<file path="config.mk">
export PLATFORM = asap7
export DESIGN_NAME = neuromorphic_asic_bridge_top
export DESIGN_NICKNAME = d
export VERILOG_FILES = /design/src/rtl/neuromorphic_asic_bridge_top.sv
export SDC_FILE = /design/constraint.sdc
export NUM_CORES = 1
export LEC_CHECK = 0
export BUFFER_PORTS_ARGS = -buffer_cell BUFx2_ASAP7_75t_R
export CORE_UTILIZATION = 25
export CORNER = WC
export CTS_BUF_LIST = BUFx2_ASAP7_75t_R
export CTS_CLUSTER_SIZE = 14
export DETAILED_ROUTE_END_ITERATION = 16
export PLACE_DENSITY_LB_ADDON = 0.08
export SLEW_MARGIN = 25
export SYNTH_ARGS = -nofsm -noshare
export SYNTH_HDL_FRONTEND = slang
export SYNTH_SLANG_ARGS = --single-unit
</file>
<file path="constraint.sdc">
# times in ps, capacitances in fF
create_clock -name S_AXI_ACLK -period 2040 [get_ports S_AXI_ACLK]
set_clock_uncertainty 10 [all_clocks]
set_input_delay 612 -clock S_AXI_ACLK [delete_from_list [all_inputs] [get_ports S_AXI_ACLK]]
set_output_delay 612 -clock S_AXI_ACLK [all_outputs]
set_load 2 [all_outputs]
</file>
<file path="src/rtl/neuromorphic_asic_bridge_top.sv">
// AXI4-Lite register bridge to a four-neuron integrate-and-fire network.
// The network advances once per TICK_DIV clock cycles; spike counts are readable over AXI.
module neuromorphic_asic_bridge_top #(
    parameter int unsigned TICK_DIV = 1000
) (
    input  logic        S_AXI_ACLK,
    input  logic        S_AXI_ARESETN,
    input  logic        pwm_clk,
    input  logic [8:0]  S_AXI_AWADDR,
    input  logic        S_AXI_AWVALID,
    output logic        S_AXI_AWREADY,
    input  logic [31:0] S_AXI_WDATA,
    input  logic [3:0]  S_AXI_WSTRB,
    input  logic        S_AXI_WVALID,
    output logic        S_AXI_WREADY,
    output logic [1:0]  S_AXI_BRESP,
    output logic        S_AXI_BVALID,
    input  logic        S_AXI_BREADY,
    input  logic [8:0]  S_AXI_ARADDR,
    input  logic        S_AXI_ARVALID,
    output logic        S_AXI_ARREADY,
    output logic [31:0] S_AXI_RDATA,
    output logic [1:0]  S_AXI_RRESP,
    output logic        S_AXI_RVALID,
    input  logic        S_AXI_RREADY,
    input  logic        VP,
    input  logic        VN,
    output logic [3:0]  XADC_MUXADDR,
    output logic [7:0]  leds,
    output logic [15:0] digit
);

    localparam int unsigned PW = $clog2(TICK_DIV);

    typedef enum logic [2:0] {
        REG_CTRL    = 3'd0,
        REG_NET_OUT = 3'd1,
        REG_WEIGHTS = 3'd2,
        REG_DEBUG   = 3'd3,
        REG_CNT0    = 3'd4,
        REG_CNT1    = 3'd5,
        REG_CNT2    = 3'd6,
        REG_CNT3    = 3'd7
    } reg_idx_e;

    logic [31:0]       ctrl_q, ctrl_d, weights_q, weights_d, debug_q, debug_d;
    logic [3:0][31:0]  cnt_q, cnt_d;
    logic [3:0][7:0]   pot_q, pot_d;
    logic [3:0]        flags_q, flags_d;
    logic [15:0]       tick_cnt_q, tick_cnt_d;
    logic [PW-1:0]     presc_q, presc_d;
    logic [3:0]        mux_q, mux_d;
    logic              awready_q, awready_d, bvalid_q, bvalid_d;
    logic              arready_q, arready_d, rvalid_q, rvalid_d;
    logic [31:0]       rdata_q, rdata_d;

    logic [3:0][8:0]   sum;
    logic [31:0]       rd_data;
    reg_idx_e          wr_idx, rd_idx;
    logic              wr_commit, clr, tick, tick_eff;
    logic              unused_inputs;

    assign unused_inputs = ^{pwm_clk, VP, VN, S_AXI_WSTRB, S_AXI_AWADDR[1:0], S_AXI_ARADDR[1:0]};

    assign wr_idx    = reg_idx_e'(S_AXI_AWADDR[4:2]);
    assign rd_idx    = reg_idx_e'(S_AXI_ARADDR[4:2]);
    assign wr_commit = awready_q && (S_AXI_AWADDR[8:5] == 4'd0);
    assign clr       = wr_commit && (wr_idx == REG_DEBUG) && S_AXI_WDATA[2];
    assign tick      = (presc_q == PW'(TICK_DIV - 1));
    // A clear landing on the tick edge swallows that tick entirely.
    assign tick_eff  = tick && !clr;

    always_comb begin
        for (int i = 0; i < 4; i++) begin
            sum[i] = {1'b0, pot_q[i]} + {1'b0, weights_q[8*i +: 8]};
        end
    end

    always_comb begin
        rd_data = '0;
        if (S_AXI_ARADDR[8:5] == 4'd0) begin
            case (rd_idx)
                REG_CTRL:    rd_data = ctrl_q;
                REG_NET_OUT: rd_data = {tick_cnt_q, 8'h00, mux_q, flags_q};
                REG_WEIGHTS: rd_data = weights_q;
                REG_DEBUG:   rd_data = debug_q;
                REG_CNT0:    rd_data = cnt_q[0];
                REG_CNT1:    rd_data = cnt_q[1];
                REG_CNT2:    rd_data = cnt_q[2];
                REG_CNT3:    rd_data = cnt_q[3];
                default:     rd_data = '0;
            endcase
        end
    end

    always_comb begin
        // NOTE: every _d starts from its _q, so no branch below can infer a latch.
        ctrl_d     = ctrl_q;
        weights_d  = weights_q;
        debug_d    = debug_q;
        cnt_d      = cnt_q;
        pot_d      = pot_q;
        flags_d    = flags_q;
        tick_cnt_d = tick_cnt_q;
        presc_d    = tick ? '0 : presc_q + 1'b1;

        awready_d = S_AXI_AWVALID && S_AXI_WVALID && !bvalid_q && !awready_q;
        bvalid_d  = awready_q || (bvalid_q && !S_AXI_BREADY);
        arready_d = S_AXI_ARVALID && !rvalid_q && !arready_q;
        rvalid_d  = arready_q || (rvalid_q && !S_AXI_RREADY);
        rdata_d   = arready_q ? rd_data : rdata_q;

        if (wr_commit) begin
            case (wr_idx)
                REG_CTRL:    ctrl_d    = S_AXI_WDATA;
                REG_WEIGHTS: weights_d = S_AXI_WDATA;
                REG_DEBUG:   debug_d   = S_AXI_WDATA & ~32'h0000_0004;
                default:     ;
            endcase
        end

        mux_d = ctrl_q[1] ? (tick_eff ? mux_q + 4'd1 : mux_q) : ctrl_q[7:4];

        if (clr) begin
            cnt_d      = '0;
            pot_d      = '0;
            flags_d    = '0;
            tick_cnt_d = '0;
        end else if (tick) begin
            tick_cnt_d = tick_cnt_q + 16'd1;
            for (int i = 0; i < 4; i++) begin
                flags_d[i] = 1'b0;
                if (ctrl_q[0]) begin
                    if (sum[i] >= {1'b0, ctrl_q[15:8]}) begin
                        flags_d[i] = 1'b1;
                        pot_d[i]   = 8'd0;
                        cnt_d[i]   = cnt_q[i] + 32'd1;
                    end else begin
                        pot_d[i]   = sum[i][7:0];
                    end
                end
            end
        end
    end

    // NOTE: state registers use non-blocking assignments only, so every flop samples pre-edge values.
    always_ff @(posedge S_AXI_ACLK or negedge S_AXI_ARESETN) begin
        if (!S_AXI_ARESETN) begin
            ctrl_q     <= '0;
            weights_q  <= '0;
            debug_q    <= '0;
            cnt_q      <= '0;
            pot_q      <= '0;
            flags_q    <= '0;
            tick_cnt_q <= '0;
            presc_q    <= '0;
            mux_q      <= '0;
            awready_q  <= 1'b0;
            bvalid_q   <= 1'b0;
            arready_q  <= 1'b0;
            rvalid_q   <= 1'b0;
            rdata_q    <= '0;
        end else begin
            ctrl_q     <= ctrl_d;
            weights_q  <= weights_d;
            debug_q    <= debug_d;
            cnt_q      <= cnt_d;
            pot_q      <= pot_d;
            flags_q    <= flags_d;
            tick_cnt_q <= tick_cnt_d;
            presc_q    <= presc_d;
            mux_q      <= mux_d;
            awready_q  <= awready_d;
            bvalid_q   <= bvalid_d;
            arready_q  <= arready_d;
            rvalid_q   <= rvalid_d;
            rdata_q    <= rdata_d;
        end
    end

    assign S_AXI_AWREADY = awready_q;
    assign S_AXI_WREADY  = awready_q;
    assign S_AXI_BRESP   = 2'b00;
    assign S_AXI_BVALID  = bvalid_q;
    assign S_AXI_ARREADY = arready_q;
    assign S_AXI_RDATA   = rdata_q;
    assign S_AXI_RRESP   = 2'b00;
    assign S_AXI_RVALID  = rvalid_q;
    assign XADC_MUXADDR  = mux_q;
    assign leds          = debug_q[7:0];
    assign digit         = {cnt_q[3][3:0], cnt_q[2][3:0], cnt_q[1][3:0], cnt_q[0][3:0]};

endmodule

</file>
======== Word-level counts from Yosys, hierarchy flattened ========
Cells that the tools add are included.
storage, ports and cells
  register bits after elaboration ......... 325
  logic and storage cells ................. 121
  output and inout bits ................... 69
operators by class
  reductions and logical operators ........ 38
  mux-type cells .......................... 37
  equal/unequal tests ..................... 11
  add/sub/neg operators ................... 11
  $lt $le $gt $ge ......................... 4
operators with widths
  kind                     count
  $mux W32                 11
  $mux W128                2
  $pmux W32 S8             1
  $add A32 B1 Y32 const B  4
  $mux W8                  8
  $add A8 B8 Y9            4
  $ge A9 B8 Y1             4
  $mux W16                 2
  $add A16 B1 Y16 const B  1
  $mux W4                  4
  $eq A3 B2 Y1 const B     4
  $eq A3 B3 Y1 const B     4
  $reduce_and A3 Y1        4
  $reduce_bool A2 Y1       6
  $logic_and A1 B1 Y1      11
  $add A10 B1 Y10 const B  1
  $eq A10 B10 Y1 const B   1
  $mux W10                 1
  $logic_not A4 Y1         2
  $mux W1                  8
  $reduce_and A2 Y1        4
  $logic_not A1 Y1         7
  $logic_not A3 Y1         2
  $add A4 B1 Y4 const B    1
  other kinds (3)          4

======== Longest topological paths before layout ========
Gate-level depths: netlist of the first run.
  depth in word-level cells ............... 8
  depth in mapped cells ................... 14
  gate-level depth less buffers ........... 12

======== Worst setup path before layout of the first run ========
OpenSTA, ideal clock, no wires.
  kind .................................... input to register
  start ................................... input port S_AXI_AWADDR[4]
  end ..................................... register cnt_q[109] in the netlist's numbering
  path buffers ............................ 3
  slack ................................... 998.5 ps
  arrival time ............................ 1019.6 ps
  cell stages on the path ................. 9
  setup time .............................. 11.9 ps
  cells stage by stage .................... OR4x1 > NOR3x1 > AND3x1 > BUFx2 > AND2x2 > BUFx2 > BUFx2 > NOR2x1 > OA21x2
between the ends
  word-level cells in the longest chain between the ends .. 5
RTL lines
  item                                 RTL line  source
  from (decl)                          9         input logic [8:0] S_AXI_AWADDR,
  $eq A3 B2 Y1 *                       68        assign clr = wr_commit && (wr_idx == REG_DEBUG) && S_AXI_WDATA[2];
  $logic_and A1 B1 Y1 * (2 in series)  68
  $reduce_bool A2 Y1 (no line)         n/a
  $reduce_and A3 Y1 (no line)          n/a
  to (signal assigned)                 167       cnt_q <= cnt_d;
  to (decl)                            47        logic [3:0][31:0] cnt_q, cnt_d;
Mark *: on every way between the ends. The rest lies on a longest branch, timed or not.
A chain may end at the register's enable or synchronous reset.

======== Worst setup path after layout of the first run ========
  start ................................... input port S_AXI_AWADDR[4]
  end ..................................... register mux_q[2], in the netlist XADC_MUXADDR[2]
between the ends
  word-level cells in the longest chain between the ends .. 6
RTL lines
  item                               RTL line  source
  $eq A3 B2 Y1                       68
  $logic_and A1 B1 Y1 (2 in series)  68
  $logic_not A1 Y1                   71        assign tick_eff = tick && !clr;
  $logic_and A1 B1 Y1                71
  $ne A2 B1 Y1 (no line)             n/a
  to (signal assigned)               172       mux_q <= mux_d;
  to (decl)                          52        logic [3:0] mux_q, mux_d;
No other way between the ends.

==> results.cfg, run 1 <==
[layout]
syn_to_final_growth_pct = 11.17
diodes = 0
final_net_count = 2581
stdcell_count = 2874
layout-drive-gt1-share = 0.2714

[timing]
fmax_mhz = 811.4
fin_crit_ps = 1232
period_share = 0.6042
hold_viol = 0
tightest_slew_ps = 227.5
drv_slew = 0
maxSlewHeadroom = 0.2892
grt_setup_unrepaired = false
setup_viol = 0
fin_setup_tns_ps = 0

[placement]
io_buffers = 116
dp_cells = 2746
gp_routability_congestion = 0.5628
dp_hpwl_mm = 7.338

[yosys]
yosysWarnings = 1
synth_xor_area_frac = 0.04473
synth_common_cells = DFFASRHQNx1 (325), BUFx2 (196), INVx1 (177)
synth-compound-area-share = 0.2369
avgSynthCellArea_um2 = 0.1412
synthCells = 2133
synth_comb_area_leader = compound AO/OA/AOI/OAI gates
synth.cell_area_um2 = 301.2
synth_top_cell_by_area = DFFASRHQNx1
yosysMostFrequentCell = DFFASRHQNx1
yosys-top-cells-area = DFFASRHQNx1 (41%), OAI22x1 (5.5%), BUFx2 (4.7%)
yosysSeqAreaShare = 0.4090
synth_flop_cell = DFFASRHQNx1
synthAdderAreaFrac = 0.009681
yosysUniqueCellTypes = 45
synthArstFlopShare = 1.000
ys_ff_latch = 325
synth-simple-area-share = 0.2255
netlist.area_leader.share = 0.4090

[global_route]
grtUsageTotal = 0.08836
overflow = 0
grt_start_max_net_pins = 69
grt_pass1_wl_mm = 14.04
grt_pass1_vias = 19750

[detailed_routing]
postRouteAntennaNets = 0
vias = 23060
m2_length_mm = 4.200
vias_per_cell = 8.024
finalWirelength_mm = 10.15
drtPass1Iterations = 4
m3_length_mm = 4.999
drcViolationCount = 0
wire_per_inst_um = 3.533
drtIter0Drc = 553
wl_m4_um = 677

[critical_path]
cpMaxStageDelayCell = BUFx5
rrSetupSlack_ps = 1101
worstSetupPathType = in2reg
critPathMaxStageDelay_ps = 118
worstPathCellList = BUFx2, OR4x1, NOR3x1, AND3x1, BUFx5, AND2x2, BUFx5, OR3x1, OR2x2, XNOR2x2, OA21x2
crit_fanout = 42
critPathMostFrequentCell = BUFx5
startpoint_type = input port
worstSetupEndpointType = flip-flop
arrival_ps = 1392
crit_required_ps = 2199

[cts]
cts-htree-levels = 3
worstSkewPairLatency_ps = 188
cts.sinks = 325
root_buffer = BUFx2
cts-buffers-inserted = 70
clk_pin_slew_ps = 36
cts_resized = 0
hold_buffers = 0
cts_setup_buffers = 0
cts_buffer_depth = 3
cts_tree = built

[power_and_ir_drop]
power.leakage_nw = 3713
irDropWorstVdd_mv = 0.2307
p_sw_frac = 0.3618
power.internal_uw = 169.2
pwr-share-comb = 0.202
power_frac_clock = 0.368
power_switching_uw = 98.03
power_density_mw_per_mm2 = 809.2
seqPwrFrac = 0.429

[floorplan]
start_util = 0.2514
io_pins = 133
rows = 128
dieArea_mm2 = 0.001348
die_w_um = 36.71
coreArea_mm2 = 0.001198
die_h_um = 36.71

[min_path]
hold_path_class = reg2reg

[run]
drv_cap = 0

[outcome]
status = finished clean
==> metal layers <==
metal / share of wire / track usage / vias to the layer above
M1: - / - / 7970
M2: 0.41 / 0.2075 / 13760
M3: 0.49 / 0.1809 / 1122
M4: 0.067 / 0.02439 / 211
M5: 0.027 / 0.01706 / 2
M6: 0.00020 / 0 / 0
M7: 0 / 0 / -
==> path summary, 6_finish.rpt <==
check / start / endpoint / depth (start not counted)
worst min-delay path: S_AXI_RDATA[12]$_DFFE_PN0P_ / S_AXI_RDATA[12]$_DFFE_PN0P_ / 1
worst min register to register: S_AXI_RDATA[12]$_DFFE_PN0P_ / S_AXI_RDATA[12]$_DFFE_PN0P_ / 1
min in group asynchronous: S_AXI_ARESETN / weights_q[19]$_DFFE_PN0P_ / 1
max in group asynchronous: S_AXI_ARESETN / weights_q[26]$_DFFE_PN0P_ / 5
worst max register to register: weights_q[0]$_DFFE_PN0P_ / cnt_q[18]$_DFFE_PN0P_ / 12
worst max-delay path: S_AXI_AWADDR[4] / XADC_MUXADDR[2]$_DFFE_PN0P_ / 11
==> power by group through the flow <==
stage               Sequential, mW  Clock [mW]  Combinational (mW)
floorplan                    0.116           0              0.0424
finish                       0.116      0.0998              0.0548
CTS                          0.116       0.103              0.0541
global placement             0.120           0              0.0537
global route                 0.117       0.110              0.0578
detailed placement           0.119           0              0.0539
==> placed cells by master, fill, tap and decap left out, types with 5 or more instances in the layout <==
cell and count:
TIEHIx1 325, AO21x1 156, OA211x2 51, XOR2x2 36, OA22x2 21, OAI21x1 61, OA222x2 12, XNOR2x2 48
AOI221x1 8, AND4x1 44, INVx2 11, MAJx2 16, OR4x1 75, AO221x1 12, INVx1 177, AO22x1 31
BUFx16f 6, BUFx6f 11, TIELOx1 5, NOR2x1 157, NOR3x1 11, OA21x2 74, AND2x2 61, NAND2x1 113
OR3x1 90, OR2x2 67, BUFx5 7, AND5x1 14, OAI22x1 113, AOI21x1 27, DFFASRHQNx1 325, OR5x1 24
AO32x1 14, BUFx2 241, AND3x1 64
==> per-stage QoR <==
| stage | setup slack (ps) | power, mW | hold WS [ps] | utilization | area [µm²] |
|---|---|---|---|---|---|
| floorplan | 998.5 | 0.1581 | 69.56 | - | 315.5 |
| global placement | 623.2 | 0.1732 | 75.33 | 0.2691 | 322.5 |
| detailed placement | 620.9 | 0.1733 | 75.60 | 0.2698 | 323.2 |
| CTS | 827.1 | 0.2735 | 74.96 | 0.2765 | 331.2 |
| global route | 827.0 | 0.2843 | 77.20 | 0.2795 | 334.8 |
| finish | 807.5 | 0.2710 | 75.74 | 0.2795 | 334.8 |
==> area by class of cell <==
type / count / area [µm²]
Fill cell: 5551 / 863.3
Multi-Input combinational cell: 1431 / 155.7
Sequential cell: 325 / 123.2
Timing Repair Buffer: 178 / 16.42
Tie cell: 330 / 14.43
Tap cell: 321 / 9.360
Inverter: 177 / 7.742
Clock buffer: 99 / 7.217
Clock inverter: 13 / 0.7873
==> worst max-delay path, delay by kind of cell <==
family	cells	cell delay [ps]
AOI/OAI and AO/OA	1	36
xor gates and xnor gates	1	52
buffers and inverters	3	250
and+or+nand+nor	6	420
==> sequential cells by signal, summed over array words and instances (netlist names) <==
name           count
S_AXI_AWREADY      1
debug_q           31
S_AXI_RVALID       1
XADC_MUXADDR       4
S_AXI_BVALID       1
ctrl_q            32
cnt_q            112
presc_q           10
digit             16
S_AXI_ARREADY      1
flags_q            4
S_AXI_RDATA       32
weights_q         32
tick_cnt_q        16
pot_q             32
==> logic make-up after synthesis <==
kind of cell    Yosys count
flops                   325
compound gates          597
other cells               2
fa+ha+maj                20
xor+xnor                 84
simple gates            730
buf+inv                 375
Note: power is estimated with default switching activity, not from simulation.
==> run 2, diff against run 1 <==
clock period = 1200 ps   (was 2040 ps; I/O delays follow)
==> run 2 against run 1 <==
  * Utilization is 0.086 points higher
  * Sequential power grew 71%
  * Cell count increased by 0.45%
  * Largest cell class unchanged
==> results.cfg, run 2 (synthesized netlist as in run 1, its figures left out) <==
[timing]
tightest_slew_ps = 231.0
maxSlewHeadroom = 0.2781
fin_setup_tns_ps = 0
fin_crit_ps = 922.1
hold_viol = 0
fmax_mhz = 1085
period_share = 0.7684
drv_slew = 0
whs_ps = 73.67
grt_setup_unrepaired = false
setup_viol = 0
fin_ws_ps = 277.9

[cts]
cts_tree = built
cts.sinks = 325
cts-htree-levels = 3
cts_setup_buffers = 0
cts_resized = 0
cts-buffers-inserted = 71
cts_buffer_depth = 3
clk_pin_slew_ps = 36
worstSkewPairLatency_ps = 186
root_buffer = BUFx2
hold_buffers = 0

[detailed_routing]
vias_per_cell = 8.039
drtIter0Drc = 501
postRouteAntennaNets = 0
finalWirelength_mm = 10.31
drtPass1Iterations = 4
vias = 23210
drcViolationCount = 0
wire_per_inst_um = 3.570

[global_route]
grt_pass1_wl_mm = 14.12
grt_pass1_vias = 20110
m3_usage = 0.1842
m2_usage = 0.2121
grtUsageTotal = 0.08913
gr-max-usage-layer = M2
grt_use_m4 = 0.02167
overflow = 0
grt_start_max_net_pins = 84

[power_and_ir_drop]
power_density_mw_per_mm2 = 1373
power.leakage_nw = 3733
irDropWorstVdd_mv = 0.3012

[layout]
syn_to_final_growth_pct = 11.51
mostFrequentLayoutCells = DFFASRHQNx1 (325), TIEHIx1 (325), BUFx2 (236), INVx1 (177), NOR2x1 (157)
largest_reg_flops = 112
layout-drive-gt1-share = 0.2755
multiInputGateArea_um2 = 155.7
seq_area_um2 = 123.2
regMostFlops = cnt_q
diodes = 0
fillers = 5525
final_net_count = 2590

[placement]
gp_routability_congestion = 0.5537
io_buffers = 116
dp_hpwl_mm = 7.461
place_ws_ps = 201.4

[floorplan]
io_pins = 133
coreArea_mm2 = 0.001198
rows = 128
die_w_um = 36.71
dieArea_mm2 = 0.001348
die_h_um = 36.71
start_util = 0.2514

[outcome]
status = finished clean

[critical_path]
crit_fanout = 8
crit_required_ps = 1336
worstSetupPathType = reg2reg
startpoint_type = flip-flop
worstSetupEndpointType = flip-flop
arrival_ps = 1058

[run]
drv_cap = 0

[min_path]
hold_path_class = reg2reg
==> run 2: layer usage <==
metal / vias up / wire length (µm)
M4: 212 / 586
M7: - / 0
M2: 13960 / 4395
M3: 1049 / 5095
M5: 0 / 231
M1: 7992 / -
M6: 0 / 0
==> run 2: cell type report <==
class | count | share of cell area
Multi-Input combinational cell | 1431 | 0.4635
Timing Repair Buffer | 186 | 0.05114
Tie cell | 330 | 0.04298
Tap cell | 321 | 0.02787
Inverter | 177 | 0.02305
Sequential cell | 325 | 0.3668
Clock inverter | 23 | 0.004211
Clock buffer | 94 | 0.02040
==> run 2: path summary, 6_finish.rpt <==
kind | slack [ps] | to | depth (start not counted) | from
worst max-delay path | 278 | cnt_q[28]$_DFFE_PN0P_ | 9 | digit[0]$_DFFE_PN0P_
worst min-delay path | 74 | S_AXI_RDATA[8]$_DFFE_PN0P_ | 1 | S_AXI_RDATA[8]$_DFFE_PN0P_
worst min register to register | 74 | S_AXI_RDATA[8]$_DFFE_PN0P_ | 1 | S_AXI_RDATA[8]$_DFFE_PN0P_
worst max register to register | 278 | cnt_q[28]$_DFFE_PN0P_ | 9 | digit[0]$_DFFE_PN0P_
max in group asynchronous | 683 | tick_cnt_q[13]$_DFFE_PN0P_ | 5 | S_AXI_ARESETN
min in group asynchronous | 177 | S_AXI_RDATA[18]$_DFFE_PN0P_ | 1 | S_AXI_ARESETN
==> run 2: worst max-delay path, cell delays in order (launching register included) <==
cell and delay (ps):
DFFASRHQNx1 143, OR5x1 137, OR5x1 115, OR4x1 101, OR4x1 80, OR3x1 79
OR3x1 76, OR4x1 72, OAI21x1 21, AND3x1 39
==> run 2: report_power, final <==
group	internal (mW)	total (mW)	switching, mW
registers	0.184	0.198	0.0128
logic	0.0379	0.0911	0.0504
clock network	0.0646	0.173	0.108
total	0.286	0.461	0.171
==> run 2: metrics by stage <==
stage / cell area [µm²] / util / power, mW / instances
after CTS: 332.1 / 0.2772 / 0.4664 / 2868
after detailed placement: 323.9 / 0.2703 / 0.2928 / 2751
after global routing: 335.9 / 0.2803 / 0.4852 / 2887
final: 335.9 / 0.2803 / 0.4612 / 2887
after global placement: 322.8 / 0.2694 / 0.2923 / 2745
after floorplan: 315.5 / - / 0.2663 / 2461
==> run 3, diff against run 2 <==
clock period = 950 ps   (was 1200 ps; I/O delays follow)
==> run 3 against run 2 <==
  * Via count is 0.53% higher
  * Utilization shrank 0.073 points
  * Setup slack got worse by 190 ps
  * Global-route usage is 0.074 points higher
  * Cell area down 0.26%
  * Clock power grew 21%
  * Die area is the same
  * Critical path depth unchanged
  * Combinational power is 26% higher
==> results.cfg, run 3 (synthesized netlist as in run 1, its figures left out) <==
[detailed_routing]
drcViolationCount = 0
drtIter0Drc = 510
drtPass1Iterations = 4
vias = 23330
wire_per_inst_um = 3.583
vias_per_cell = 8.071
finalWirelength_mm = 10.36
postRouteAntennaNets = 0

[layout]
mostFrequentLayoutCells = DFFASRHQNx1 (325), TIEHIx1 (325), BUFx2 (249), INVx1 (177), NOR2x1 (157)
stdcell_count = 2891
fillers = 5538
largest_reg_flops = 112
layout-drive-gt1-share = 0.2763
regMostFlops = cnt_q
syn_to_final_growth_pct = 11.22
diodes = 0
final_net_count = 2601

[placement]
place_ws_ps = 88.03
gp_routability_congestion = 0.5704
dp_cells = 2779
io_buffers = 116
dp_hpwl_mm = 7.676

[timing]
fin_ws_ps = 88.97
fmax_mhz = 1161
maxSlewHeadroom = 0.2593
hold_viol = 0
period_share = 0.9063
fin_setup_tns_ps = 0
tightest_slew_ps = 237.0
drv_slew = 0
fin_crit_ps = 861.0
setup_viol = 0
grt_setup_unrepaired = false
whs_ps = 74.46

[cts]
cts-htree-levels = 3
cts-buffers-inserted = 69
root_buffer = BUFx2
cts_tree = built
cts_buffer_depth = 3
cts.sinks = 325
worstSkewPairLatency_ps = 186
cts_setup_buffers = 0
hold_buffers = 0
clk_pin_slew_ps = 39
cts_resized = 0

[critical_path]
worstSetupPathType = reg2reg
crit_required_ps = 1079
arrival_ps = 990
startpoint_type = flip-flop
crit_fanout = 6
worstSetupEndpointType = flip-flop

[floorplan]
rows = 128
dieArea_mm2 = 0.001348
coreArea_mm2 = 0.001198
die_h_um = 36.71
start_util = 0.2514
die_w_um = 36.71
io_pins = 133

[outcome]
status = finished clean

[global_route]
grt_pass1_vias = 20110
grtUsageTotal = 0.08987
grt_pass1_wl_mm = 14.26
overflow = 0
grt_start_max_net_pins = 65

[run]
drv_cap = 0

[min_path]
hold_path_class = reg2reg

[power_and_ir_drop]
power.leakage_nw = 3708
power_density_mw_per_mm2 = 1710
irDropWorstVdd_mv = 0.4452
run 3: area by class of cell:
class	instances	area, µm²	area share
inverters	177	7.742	0.02311
clock buffers	93	6.780	0.02024
repair buffers	199	16.91	0.05049
multi-input cells	1431	155.7	0.4647
clock inverters	15	0.8894	0.002655
tie cells	330	14.43	0.04309
flip-flops and latches	325	123.2	0.3678
well taps	321	9.360	0.02794
run 3: stage by stage:
step | instance area (µm²) | utilization | power (mW)
finish | 335.0 | 0.2796 | 0.5727
floorplan | 315.5 | - | 0.3355
CTS | 334.0 | 0.2787 | 0.5805
global placement | 325.5 | 0.2717 | 0.3693
detailed placement | 326.3 | 0.2723 | 0.3700
global route | 335.0 | 0.2796 | 0.6025
run 3: worst paths after layout:
kind	slack, ps	cells past startpoint	from	to
max	89	9	digit[7]$_DFFE_PN0P_	cnt_q[63]$_DFFE_PN0P_
min in group asynchronous	90	1	S_AXI_ARESETN	cnt_q[83]$_DFFE_PN0P_
min	74	1	S_AXI_RDATA[15]$_DFFE_PN0P_	S_AXI_RDATA[15]$_DFFE_PN0P_
min reg2reg	74	1	S_AXI_RDATA[15]$_DFFE_PN0P_	S_AXI_RDATA[15]$_DFFE_PN0P_
max reg2reg	89	9	digit[7]$_DFFE_PN0P_	cnt_q[63]$_DFFE_PN0P_
max in group asynchronous	598	3	S_AXI_ARESETN	debug_q[30]$_DFFE_PN0P_
run 3: where the power goes:
part / internal, mW / leakage [nW] / switching (mW)
Combinational: 0.0475 / 2860 / 0.0647
Clock: 0.0786 / 98.7 / 0.131
Sequential: 0.233 / 753 / 0.0153
run 3: worst max-delay path, cell delays in order (launching register included):
cell	delay, ps
DFFASRHQNx1	132
OR4x2	95
OR4x1	73
OR5x2	102
OR2x2	50
OR3x2	74
OR5x1	104
OR5x1	98
OAI21x1	24
AND3x2	44
run 3: per-layer routing:
metal	share of wire	vias to the layer above	wire, µm	track usage
M4	0.063	208	649	0.02164
M7	0	-	0	0
M2	0.42	14000	4357	0.2137
M6	0	0	0	0
M1	-	8007	-	-
M5	0.025	0	262	0.01603
M3	0.49	1120	5089	0.1852
